[src/rtl/mod461_pkg.sv]
// Shared constants and types for the mod-461 datapath: the operand loader,
// the 400-bit reducer and later residue-consumer stages.
//   X_W     : operand width seen by the reducer
//   R_W     : residue width
//   MOD_461 : modulus
//   beats() : words needed to fill an X_W operand at a given word width
//   ld_state_t : loader FSM states
package mod461_pkg;

  localparam int X_W = 400;
  localparam int R_W = 9;
  localparam logic [R_W-1:0] MOD_461 = 9'd461;

  function automatic int beats(input int w);
    return (X_W + w - 1) / w;
  endfunction

  typedef enum logic {
    COLLECT = 1'b0,
    HOLD    = 1'b1
  } ld_state_t;

endpackage

[src/rtl/x_400_operand_loader.sv]
// Operand loader feeding the 400-bit mod-461 reducer.
// Assembles X from a word-serial valid/ready stream, then presents it with
// an x_valid/x_ready handshake and holds it until it is consumed.
//
// Ports:
//   clk, rst_n          clock, asynchronous active-low reset
//   in_data/in_valid    operand word stream
//   in_last             final word of the operand (qualified by in_valid)
//   in_ready            loader accepts a word this cycle
//   X [X_W:1]           assembled operand, bit 1 is the LSB
//   x_valid/x_ready     operand handshake towards the reducer
//   short_op            X was terminated early by in_last (valid with x_valid)
//
// Build option: define MSW_FIRST_EN for most-significant-word-first streams
// (X shifts left by W_IN per word). Default is LSW-first slot-indexed writes.
//
// state   | meaning
// COLLECT | accepting words, in_ready=1, x_valid=0
// HOLD    | X complete and frozen, in_ready=0, x_valid=1
module x_400_operand_loader #(
  parameter int W_IN = 16,
  parameter int X_W  = 400
) (
  input  logic            clk,
  input  logic            rst_n,
  input  logic [W_IN-1:0] in_data,
  input  logic            in_valid,
  input  logic            in_last,
  output logic            in_ready,
  output logic [X_W:1]    X,
  output logic            x_valid,
  input  logic            x_ready,
  output logic            short_op
);
  import mod461_pkg::*;

  localparam int BEATS = beats(W_IN);
  localparam int CW    = $clog2(BEATS);
  localparam logic [CW-1:0] LAST_BEAT = CW'(BEATS - 1);

  ld_state_t     state;
  logic [CW-1:0] cnt;
  logic [X_W:1]  x_next;
  logic          accept;

  assign accept = in_valid && in_ready;

  // X is zero at frame start, so unwritten slots (short frame) stay zero.
  always_comb begin
    x_next = X;
`ifdef MSW_FIRST_EN
    x_next = {X[X_W-W_IN:1], in_data};
`else
    // Bits of the last slot that fall above X_W simply have no target.
    for (int i = 0; i < X_W; i++) begin
      if (i / W_IN == int'(cnt)) x_next[i+1] = in_data[i % W_IN];
    end
`endif
  end

  always_ff @(posedge clk or negedge rst_n) begin
    if (!rst_n) begin
      state    <= COLLECT;
      cnt      <= '0;
      X        <= '0;
      in_ready <= 1'b1;
      x_valid  <= 1'b0;
      short_op <= 1'b0;
    end else begin
      case (state)
        COLLECT: begin
          if (accept) begin
            X <= x_next;
            if (cnt == LAST_BEAT || in_last) begin
              state    <= HOLD;
              in_ready <= 1'b0;
              x_valid  <= 1'b1;
              short_op <= (cnt != LAST_BEAT);
            end else begin
              cnt <= cnt + 1'b1;
            end
          end
        end
        HOLD: begin
          if (x_ready) begin
            state    <= COLLECT;
            cnt      <= '0;
            X        <= '0;
            in_ready <= 1'b1;
            x_valid  <= 1'b0;
            short_op <= 1'b0;
          end
        end
        default: begin
          state    <= COLLECT;
          cnt      <= '0;
          X        <= '0;
          in_ready <= 1'b1;
          x_valid  <= 1'b0;
          short_op <= 1'b0;
        end
      endcase
    end
  end

endmodule

[config.mk]
export PLATFORM = asap7
export DESIGN_NAME = x_400_operand_loader
export DESIGN_NICKNAME = d
export VERILOG_FILES = /design/src/rtl/mod461_pkg.sv /design/src/rtl/x_400_operand_loader.sv
export SDC_FILE = /design/constraint.sdc
export NUM_CORES = 1
export LEC_CHECK = 0
export BUFFER_PORTS_ARGS = -buffer_cell BUFx4_ASAP7_75t_R
export CORE_MARGIN = 1.5
export CORE_UTILIZATION = 50
export CORNER = TC
export CTS_CLUSTER_DIAMETER = 10
export DETAILED_ROUTE_END_ITERATION = 10
export GPL_TIMING_DRIVEN = 0
export PLACE_DENSITY_LB_ADDON = 0.12
export SYNTH_ARGS = -nofsm -noshare
export SYNTH_HDL_FRONTEND = slang
export SYNTH_SLANG_ARGS = --single-unit
[constraint.sdc]
# times in ps, capacitances in fF
create_clock -name clk -period 390 [get_ports clk]
set_input_delay 78 -clock clk [delete_from_list [all_inputs] [get_ports clk]]
set_output_delay 78 -clock clk [all_outputs]
set_load 2 [all_outputs]
==> results of run 1 <==
==> layout make-up <==
type	instances	area, sq um	area share, %
buffer	150	12.42	3.538
clock buffer	33	8.835	2.517
clock inverter	9	1.429	0.4070
inverter	415	18.18	5.178
multi-input combinational	805	87.01	24.78
sequential	409	155.0	44.16
tap	172	5.016	1.429
tie	409	17.89	5.095
timing repair buffer	430	45.27	12.89
==> placed cells by master, fill, tap and decap left out, types with 7 or more instances in the layout <==
cell / instances
OA211x2_ASAP7_75t_R: 21
OR3x1_ASAP7_75t_R: 247
BUFx16f_ASAP7_75t_R: 22
OA21x2_ASAP7_75t_R: 12
NAND2x1_ASAP7_75t_R: 43
BUFx8_ASAP7_75t_R: 7
INVx1_ASAP7_75t_R: 413
BUFx2_ASAP7_75t_R: 103
TIEHIx1_ASAP7_75t_R: 409
BUFx3_ASAP7_75t_R: 39
DFFASRHQNx1_ASAP7_75t_R: 409
BUFx4_ASAP7_75t_R: 422
AO21x1_ASAP7_75t_R: 26
AND2x2_ASAP7_75t_R: 9
OR5x1_ASAP7_75t_R: 7
OAI21x1_ASAP7_75t_R: 288
OAI22x1_ASAP7_75t_R: 116
OR4x1_ASAP7_75t_R: 15
BUFx6f_ASAP7_75t_R: 7
==> power groups by stage <==
stage                     sequential (mW)  combinational (mW)  clock (mW)
after floorplan                      1.06              0.0878           0
after global placement               1.07               0.165           0
after detailed placement             1.06               0.171           0
after CTS                            1.04               0.171       0.953
after global routing                 1.04               0.183       0.991
final                                1.04               0.175       0.956
==> per-layer routing <==
metal / GRT usage, % / part of all wire [%]
M2: 30.62 / 33
M5: 3.253 / 3.9
M6: 0 / 0
M3: 28.20 / 50
M4: 5.235 / 13
M7: 0 / 0
==> sequential cells by signal (all words and copies together) (netlist names) <==
signal,flops
short_op,1
X,400
state,1
in_ready,1
cnt,5
x_valid,1
==> Yosys cell counts <==
cell type                  n  share of area (%)
BUFx12f_ASAP7_75t_R        1              0.096
OR5x1_ASAP7_75t_R          7               0.30
OAI22x1_ASAP7_75t_R      116                6.2
TIEHIx1_ASAP7_75t_R        1              0.016
AND4x1_ASAP7_75t_R         5               0.19
OAI21x1_ASAP7_75t_R      288                 12
OR4x1_ASAP7_75t_R         15               0.56
OR2x2_ASAP7_75t_R          5               0.16
INVx2_ASAP7_75t_R          2              0.043
BUFx4f_ASAP7_75t_R         5               0.21
AND5x1_ASAP7_75t_R         2              0.086
AND2x2_ASAP7_75t_R         9               0.29
OA21x2_ASAP7_75t_R        12               0.45
BUFx2_ASAP7_75t_R         98                2.6
AO32x1_ASAP7_75t_R         1              0.043
NAND2x2_ASAP7_75t_R        1              0.053
NAND2x1_ASAP7_75t_R       43                1.4
OR3x1_ASAP7_75t_R        247                7.9
AO21x1_ASAP7_75t_R        26               0.83
INVx1_ASAP7_75t_R        413                6.6
BUFx6f_ASAP7_75t_R         7               0.37
AND3x1_ASAP7_75t_R         2              0.064
DFFASRHQNx1_ASAP7_75t_R  409                 57
OA211x2_ASAP7_75t_R       21               0.90
BUFx3_ASAP7_75t_R         39                1.3
NOR2x1_ASAP7_75t_R         5               0.16
==> worst max path at each step <==
stage,from,to,slack [ps],cells past startpoint
2_1_floorplan,cnt[4],X[147],99,7
3_3_place_gp,rst_n,in_ready,-245,1
3_5_place_dp,in_valid,X[191],50,8
4_1_cts,in_ready,in_ready,60,2
5_1_grt,cnt[4],X[162],54,7
6_report,cnt[1],X[47],62,7
==> worst max-delay path, cell delays in order, from the launching register on <==
cell                     delay [ps]
DFFASRHQNx1_ASAP7_75t_R          65
BUFx3_ASAP7_75t_R                34
INVx1_ASAP7_75t_R                24
NAND2x1_ASAP7_75t_R              38
OR3x1_ASAP7_75t_R                39
BUFx2_ASAP7_75t_R                36
BUFx4f_ASAP7_75t_R               39
OAI22x1_ASAP7_75t_R              18
==> logic make-up (layout without fill, tap and decap cells) <==
| logic type | count (synthesis) | count (layout) |
|---|---|---|
| DFF | 409 | 409 |
| buffers and inverters | 565 | 1037 |
| AOI/OAI and AO/OA | 464 | 464 |
| other | 1 | 409 |
| and+or+nand+nor | 341 | 341 |
==> through the flow <==
step | hold WS [ps] | cell area (sq um)
after global placement | 56.28 | 338.7
after global routing | 13.71 | 351.1
final | 10.21 | 351.1
after floorplan | 51.33 | 290.6
after CTS | 14.00 | 350.7
after detailed placement | 56.46 | 340.2
==> results by group, run 1 <==
Outcome
  – Result of the run: complete, no violations

Routing
  – Final routed wire length divided by cell count: 2.894 um
  – Wire length on M4: 1095 um
  – DRC violation count after routing: 0
  – Count of TritonRoute iterations in the first routing pass: 4
  – Total wire length: 8197 um
  – 1st-iter DRT viols: 515
  – WL M2: 2724 um
  – M3 routed WL: 4059 um
  – Via count: 20890
  – Average vias per placed instance: 7.376
  – Antenna Violating Nets Remaining: 0

Timing
  – Tightest slew margin relative to the limit: 0.1473%
  – Unrepaired setup endpoints after global routing: false
  – Pin slew with the least headroom to its limit: 319.5 ps
  – Aggregate negative setup slack: 0 ps
  – Pins over their slew limit: 0
  – Total setup violations reported at the end of the flow: 0
  – Final critical-path share of the clock period: 84.11%
  – Worst setup margin: 61.96 ps
  – Hold Violations, Final: 0
  – Timing-limited maximum frequency: 3048 MHz
  – Clock skew after layout: 10.14 ps
  – Final critical path time including I/O delays and setup: 328.0 ps

Job
  – Number of max-cap violations: 0

Power
  – Combinational fraction of design power: 8.1%
  – Net switching share of the total power: 27.85%
  – Overall Power: 2.167 mW
  – Cell-internal power: 1.563 mW
  – Part of the power in registers: 47.8%
  – Clock power share: 44.1%
  – Power Density: 6172 nW/um^2
  – Net switching power of the design: 0.6035 mW
  – Highest ir drop seen on vdd: 3321 uV
  – Static leakage power: 337.1 nW

Clock network
  – Number of instances resized during post-cts repair: 0
  – Clk slew on worst S/H paths: 25 ps
  – Clk sinks: 409
  – CTS tree: built
  – Root cell of the clock tree: BUFx8_ASAP7_75t_R
  – Total clock buffers created by CTS: 24
  – Clock tree buffer depth: 3
  – Cts hold-fix bufs: 3
  – Setup Fix Bufs, Post-CTS: 0
  – Insertion delay to the later sink of the worst-skew pair: 97 ps
  – Maximum level of the CTS H-tree: 1

Final layout
  – Number of inserted diodes: 0
  – Final instance count without filler cells: 2832
  – Nets: 2665
  – Fillcell total: 2926
  – Area overhead of the layout relative to synthesis: 28.75%
  – Utilization after layout: 64.82%
  – Fraction of final layout cells with drive strength greater than 1: 25.26%

Logic synthesis
  – Number of instances in the synthesized netlist: 1780
  – Synth warn: 1
  – Synthesized-area fraction occupied by ao, oa, aoi and oai cells: 20.74%
  – Seq/Total Area, Yosys: 56.85%
  – Adder and majority cell fraction of the synthesized area: 0%
  – Combinational family with the most area after synthesis: compound AO/OA/AOI/OAI gates
  – Yosys reg bits: 409
  – Count of unique library cells instantiated by Yosys: 26
  – Post-Synthesis Mean Instance Area: 0.1532 sq um
  – Summed instance area of the synthesized netlist: 272.7 sq um
  – Simple-gate share of the synthesized area: 11.16%
  – Synthesized-area fraction occupied by xor and xnor cells: 0%

Worst setup path
  – Reg-to-reg slack, setup: 62 ps
  – Crit. End Element: register
  – Startpoint types: register
  – Reg2reg end: X[47]
  – Launching point of the worst reg2reg path: cnt[1]
  – Crit path max fanout: 10
  – Arrival time of data at the critical path endpoint: 398 ps
  – Type of the worst setup path: register to register
  – Endpoint required time on the critical path: 460 ps
  – Logic depth of the worst register-to-register path: 7

Global route
  – Total track usage: 13.71%
  – Number of global-route vias before repair: 18430
  – Total grt overflow: 0
  – Pin count of the biggest net entering global routing: 130
  – Global-route wire length before repair: 11810 um

Floorplan
  – Die boundary height: 26.35 um
  – Core area: 541.7 sq um
  – DIE AREA: 694.5 sq um
  – Effective utilization at floorplan: 50.34%
  – Horizontal die dimension: 26.35 um
  – Boundary Pins: 424
  – Floorplan row count: 86

Placement
  – Total instance count after detailed placement: 2786
  – Routability Congestion: 0.5905
  – Number of buffers inserted by port buffering: 423
  – Pre-CTS setup slack: 49.59 ps
  – Post-DP HPWL: 6182 um

Hold path
  – Kind of path behind the tightest hold check: primary input to asynchronous set/reset pin
Power figures use the tool's default switching activity.
==> run 2: changes to the inputs <==
Clock period 390 ps to 345 ps, I/O delays scaled along.
==> results by group, run 2 (synthesized netlist as in run 1, its figures left out) <==
Timing
  – Total setup violations reported at the end of the flow: 0 (unchanged)
  – Unrepaired setup endpoints after global routing: false
  – Hold WS: 6.793 ps (-3.415 ps)
  – Hold Violations, Final: 0 (unchanged)
  – Worst setup margin: 16.63 ps (-45.33 ps)
  – Final critical path time including I/O delays and setup: 328.4 ps (+0.3327 ps)
  – Clock skew after layout: 10.69 ps (+0.5562 ps)
  – Final critical-path share of the clock period: 95.18% (+11 points)
  – Tightest slew margin relative to the limit: 7.193% (+7.0 points)
  – Timing-limited maximum frequency: 3045 MHz (-0.10%)
  – Aggregate negative setup slack: 0 ps (unchanged)
  – Pin slew with the least headroom to its limit: 297.0 ps (-22.55 ps)
  – Pins over their slew limit: 0 (unchanged)

Floorplan
  – Horizontal die dimension: 26.35 um (unchanged)
  – Boundary Pins: 424 (unchanged)
  – DIE AREA: 694.5 sq um (unchanged)
  – Core area: 541.7 sq um (unchanged)
  – Effective utilization at floorplan: 50.34% (unchanged)
  – Die boundary height: 26.35 um (unchanged)
  – Floorplan row count: 86 (unchanged)

Global route
  – Total track usage: 13.73% (+0.017 points)
  – Pin count of the biggest net entering global routing: 130 (unchanged)
  – Number of global-route vias before repair: 18430 (+0.033%)
  – Global-route wire length before repair: 11820 um (about the same)
  – Total grt overflow: 0 (unchanged)

Placement
  – Pre-CTS setup slack: 13.59 ps (-36.00 ps)
  – Post-DP HPWL: 6182 um (unchanged)
  – Routability Congestion: 0.5905 (unchanged)
  – Number of buffers inserted by port buffering: 423 (unchanged)

Final layout
  – Register ranked first by flip-flop count: X
  – Most frequent standard cell in the layout excluding fill and tap cells: BUFx4_ASAP7_75t_R
  – Area taken by multi-input logic gates: 87.01 sq um (unchanged)
  – Area overhead of the layout relative to synthesis: 28.75% (unchanged)
  – Largest registers: X x400, cnt x5
  – Flip-flop count of the largest register, all copies and words added: 400 (unchanged)
  – Number of inserted diodes: 0 (unchanged)
  – Fillcell total: 2926 (unchanged)
  – Nets: 2665 (unchanged)
  – Storage cell area: 155.0 sq um (unchanged)
  – Fraction of final layout cells with drive strength greater than 1: 25.26% (unchanged)
  – Utilization after layout: 64.82% (unchanged)
  – Leading cell types in the layout, fill and taps excluded: 422 x BUFx4_ASAP7_75t_R, 413 x INVx1_ASAP7_75t_R, 409 x DFFASRHQNx1_ASAP7_75t_R, 409 x TIEHIx1_ASAP7_75t_R, 288 x OAI21x1_ASAP7_75t_R

Routing
  – DRC violation count after routing: 0 (unchanged)
  – Final routed wire length divided by cell count: 2.898 um (+0.11%)
  – Antenna Violating Nets Remaining: 0 (unchanged)
  – 1st-iter DRT viols: 536 (+4.1%)
  – Total wire length: 8206 um (+0.11%)
  – Via count: 20890 (-0.0048%)
  – Average vias per placed instance: 7.376 (about the same)
  – Count of TritonRoute iterations in the first routing pass: 4 (unchanged)

Worst setup path
  – Startpoint types: register
  – Worst path cell trace: INVx1 > OR5x1 > BUFx3 > BUFx3 > BUFx3 > OR3x1 > OAI21x1
  – Slowest cell on crit path: DFFASRHQNx1_ASAP7_75t_R
  – Largest incremental delay on the critical path: 81 ps (+16 ps)
  – Arrival time of data at the critical path endpoint: 401 ps (+3 ps)
  – Crit path max fanout: 10 (unchanged)
  – Endpoint required time on the critical path: 417 ps (-43 ps)
  – Crit. End Element: register
  – Type of the worst setup path: register to register
  – Library cell appearing most often on the critical path: BUFx3_ASAP7_75t_R

Outcome
  – Result of the run: complete, no violations

Clock network
  – Total clock buffers created by CTS: 24 (unchanged)
  – Maximum level of the CTS H-tree: 1 (unchanged)
  – Clk sinks: 409 (unchanged)
  – Number of instances resized during post-cts repair: 0 (unchanged)
  – Clk slew on worst S/H paths: 16 ps (-9 ps)
  – Insertion delay to the later sink of the worst-skew pair: 97 ps (about the same)
  – Root cell of the clock tree: BUFx8_ASAP7_75t_R
  – CTS tree: built
  – Clock tree buffer depth: 3 (unchanged)

Power
  – Static leakage power: 337.1 nW (unchanged)
  – Highest ir drop seen on vdd: 3758 uV (+13%)
  – Power Density: 6979 nW/um^2 (+13%)
  – Overall Power: 2.450 mW (+13%)

Job
  – Number of max-cap violations: 0 (unchanged)

Hold path
  – Kind of path behind the tightest hold check: primary input to asynchronous set/reset pin
==> run 2: worst paths after layout <==
check	start	to	slack, ps	cells after the start
min in group clk	x_ready	state	9	3
hold reg to reg	X[149]	X[149]	56	1
hold / removal	rst_n	X[135]	7	3
max in group asynchronous	rst_n	X[71]	92	5
setup reg to reg	cnt[4]	X[162]	17	7
setup / recovery	cnt[4]	X[162]	17	7
==> run 2: area by class of cell <==
class	count	area share (%)
Buffer	150	3.538
Clock buffer	33	2.517
Clock inverter	9	0.4070
Inverter	415	5.178
Multi-Input combinational cell	805	24.78
Sequential cell	409	44.16
Tap cell	172	1.429
Tie cell	409	5.095
Timing Repair Buffer	430	12.89
==> run 2: metal layers <==
layer,routed length [um],GRT usage (%),vias to the layer above
M7,0,0,-
M6,0,0,2
M5,316,3.253,2
M4,1126,5.235,321
M3,4061,28.27,1733
M2,2701,30.62,11810
M1,-,-,7026
==> run 2: power breakdown <==
group	internal, mW	switching, mW	total (mW)
clock network	0.554	0.527	1.08
registers	1.16	0.0141	1.17
logic	0.0557	0.142	0.198
total	1.77	0.683	2.45
==> run 2: timing repair <==
action | CTS | global route
endpoints found under the hold margin | 71 | 0
hold buffers | 3 | 0
setup buffers | 0 | 0
==> run 2: worst max-delay path: cells and delay by family, from the launching register on <==
kind / cells / cell delay, ps
buf+inv: 4 / 126
simple gates: 2 / 84
flops: 1 / 81
compound gates: 1 / 10
==> run 2: stage by stage <==
step / std cells / cell area [sq um]
finish: 2832 / 351.1
global route: 2832 / 351.1
CTS: 2831 / 350.7
detailed placement: 2786 / 340.2
global placement: 2783 / 338.7
floorplan: 2188 / 290.6
==> run 3: changes to the inputs <==
Settings changed: CORE_ASPECT_RATIO set to 0.6, SLEW_MARGIN set to 20.
==> results by group, run 3 (synthesized netlist as in run 1, its figures left out) <==
Timing
  – Worst setup margin: 4.646 ps (-11.98 ps)
  – Hold WS: 13.05 ps (+6.254 ps)
  – Clock skew after layout: 11.08 ps (+0.3817 ps)
  – Hold Violations, Final: 0 (unchanged)
  – Tightest slew margin relative to the limit: 5.774% (-1.4 points)
  – Unrepaired setup endpoints after global routing: false
  – Final critical-path share of the clock period: 98.65% (+3.5 points)
  – Timing-limited maximum frequency: 2938 MHz (-3.5%)
  – Total setup violations reported at the end of the flow: 0 (unchanged)
  – Pin slew with the least headroom to its limit: 301.5 ps (+4.543 ps)
  – Aggregate negative setup slack: 0 ps (unchanged)
  – Final critical path time including I/O delays and setup: 340.4 ps (+11.98 ps)
  – Pins over their slew limit: 0 (unchanged)

Global route
  – Global-route wire length before repair: 11750 um (-0.60%)
  – Number of global-route vias before repair: 18330 (-0.58%)
  – Total track usage: 13.75% (+0.022 points)
  – Total grt overflow: 0 (unchanged)
  – Pin count of the biggest net entering global routing: 120 (-7.7%)

Placement
  – Routability Congestion: 0.5942 (+0.63%)
  – Number of buffers inserted by port buffering: 423 (unchanged)
  – Pre-CTS setup slack: 8.673 ps (-4.919 ps)
  – Placement-stage cell area: 340.4 sq um (about the same)
  – Post-DP HPWL: 6224 um (+0.66%)

Floorplan
  – DIE AREA: 699.1 sq um (+0.66%)
  – Effective utilization at floorplan: 50.79% (+0.44 points)
  – Boundary Pins: 424 (unchanged)
  – Core area: 537.0 sq um (-0.87%)
  – Floorplan row count: 66 (-23%)
  – Die boundary height: 21.09 um (-20%)
  – Horizontal die dimension: 33.15 um (+26%)

Final layout
  – Fillcell total: 2806 (-4.1%)
  – Largest registers: X x400, cnt x5
  – Area taken by multi-input logic gates: 87.01 sq um (unchanged)
  – Register ranked first by flip-flop count: X
  – Area overhead of the layout relative to synthesis: 27.98%
  – Fraction of final layout cells with drive strength greater than 1: 25.12% (-0.14 points)
  – Storage cell area: 155.0 sq um (unchanged)
  – Leading cell types in the layout, fill and taps excluded: 422 x BUFx4_ASAP7_75t_R, 413 x INVx1_ASAP7_75t_R, 409 x DFFASRHQNx1_ASAP7_75t_R, 409 x TIEHIx1_ASAP7_75t_R, 288 x OAI21x1_ASAP7_75t_R
  – Post-route design area: 349.0 sq um (-0.59%)
  – Flip-flop count of the largest register, all copies and words added: 400 (unchanged)
  – Nets: 2662 (-0.11%)
  – Number of inserted diodes: 0 (unchanged)
  – Most frequent standard cell in the layout excluding fill and tap cells: BUFx4_ASAP7_75t_R

Job
  – Number of max-cap violations: 0 (unchanged)

Power
  – Highest ir drop seen on vdd: 3893 uV (+3.6%)
  – Part of the power in registers: 50.4% (+2.6 points)
  – Net switching share of the total power: 28.14% (+0.27 points)
  – Net switching power of the design: 0.6530 mW (-4.4%)
  – Cell-internal power: 1.667 mW (-5.6%)
  – Clock power share: 41.0% (-3.1 points)
  – Combinational fraction of design power: 8.6% (+0.5 points)
  – Static leakage power: 334.4 nW (-0.80%)
  – Power Density: 6650 nW/um^2 (-4.7%)

Clock network
  – Total clock buffers created by CTS: 21 (-13%)
  – Clk sinks: 409 (unchanged)
  – CTS tree: built
  – Maximum level of the CTS H-tree: 1 (unchanged)
  – Number of instances resized during post-cts repair: 0 (unchanged)
  – Clock tree buffer depth: 3 (unchanged)
  – Insertion delay to the later sink of the worst-skew pair: 94 ps (-4 ps)
  – Root cell of the clock tree: BUFx8_ASAP7_75t_R
  – Clk slew on worst S/H paths: 21 ps (+5 ps)

Routing
  – Via count: 21080 (+0.92%)
  – Count of TritonRoute iterations in the first routing pass: 4 (unchanged)
  – Total wire length: 8241 um (+0.43%)
  – DRC violation count after routing: 0 (unchanged)
  – Antenna Violating Nets Remaining: 0 (unchanged)
  – 1st-iter DRT viols: 531 (-0.93%)
  – Average vias per placed instance: 7.473 (+1.3%)
  – Final routed wire length divided by cell count: 2.921 um (+0.82%)

Worst setup path
  – Crit path max fanout: 10 (unchanged)
  – Worst setup path startpoint: cnt[1]
  – Startpoint types: register
  – Launching point of the worst reg2reg path: cnt[1]
  – Type of the worst setup path: register to register
  – Arrival time of data at the critical path endpoint: 408 ps (+7 ps)
  – Endpoint required time on the critical path: 412 ps (-5 ps)
  – Crit. End Element: register

Hold path
  – Kind of path behind the tightest hold check: primary input to register
  – Worst hold path startpoint: in_last

Outcome
  – Result of the run: complete, no violations
==> run 3: cell type report <==
type	count	area share (%)
buffer	150	3.559
clock buffer	27	2.072
clock inverter	10	0.3175
inverter	415	5.209
multi-input combinational	805	24.93
sequential	409	44.42
tap	166	1.387
tie	409	5.126
timing repair buffer	430	12.98
==> run 3: critical path: stages (launching register included) <==
cell,delay [ps]
DFFASRHQNx1_ASAP7_75t_R,67
BUFx3_ASAP7_75t_R,34
INVx1_ASAP7_75t_R,25
NAND2x1_ASAP7_75t_R,41
OR3x1_ASAP7_75t_R,40
BUFx2_ASAP7_75t_R,35
BUFx4f_ASAP7_75t_R,40
OAI22x1_ASAP7_75t_R,18
==> run 3: stage by stage <==
| stage | power (mW) | instances | utilization, % |
|---|---|---|---|
| 4_1_cts | 2.321 | 2820 | 64.98 |
| 5_1_grt | 2.369 | 2821 | 65.00 |
| 3_5_place_dp | 1.396 | 2781 | 63.40 |
| 2_1_floorplan | 1.298 | 2188 | - |
| 6_report | 2.321 | 2821 | 65.00 |
| 3_3_place_gp | 1.400 | 2777 | 63.05 |
==> run 3: timing repair <==
item	in CTS	in global routing
endpoints found under the hold margin	26	0
hold buffers	2	0
setup buffers	0	1
endpoints found under the setup margin	0	8
==> run 3: per-layer routing <==
| metal | up-vias | GRT usage, % | routed length (um) |
|---|---|---|---|
| M4 | 372 | 4.789 | 1142 |
| M6 | 0 | 0 | 1 |
| M5 | 4 | 2.846 | 369 |
| M3 | 1909 | 26.82 | 3854 |
| M7 | - | 0 | 0 |
| M1 | 7018 | - | - |
| M2 | 11780 | 33.23 | 2873 |
==> run 3: path summary, 6_finish.rpt <==
path	endpoint	slack, ps	cells past startpoint
hold / removal	cnt[0]	13	3
max in group asynchronous	X[247]	59	5
setup reg to reg	X[43]	5	7
hold reg to reg	X[200]	56	1
min in group asynchronous	X[348]	13	3
setup / recovery	X[43]	5	7
==> run 3: power by group through the flow <==
| stage | logic (mW) | clock network [mW] | registers (mW) |
|---|---|---|---|
| 2_1_floorplan | 0.0992 | 0 | 1.20 |
| 3_3_place_gp | 0.189 | 0 | 1.21 |
| 3_5_place_dp | 0.196 | 0 | 1.20 |
| 4_1_cts | 0.197 | 0.954 | 1.17 |
| 5_1_grt | 0.210 | 0.992 | 1.17 |
| 6_report | 0.200 | 0.952 | 1.17 |
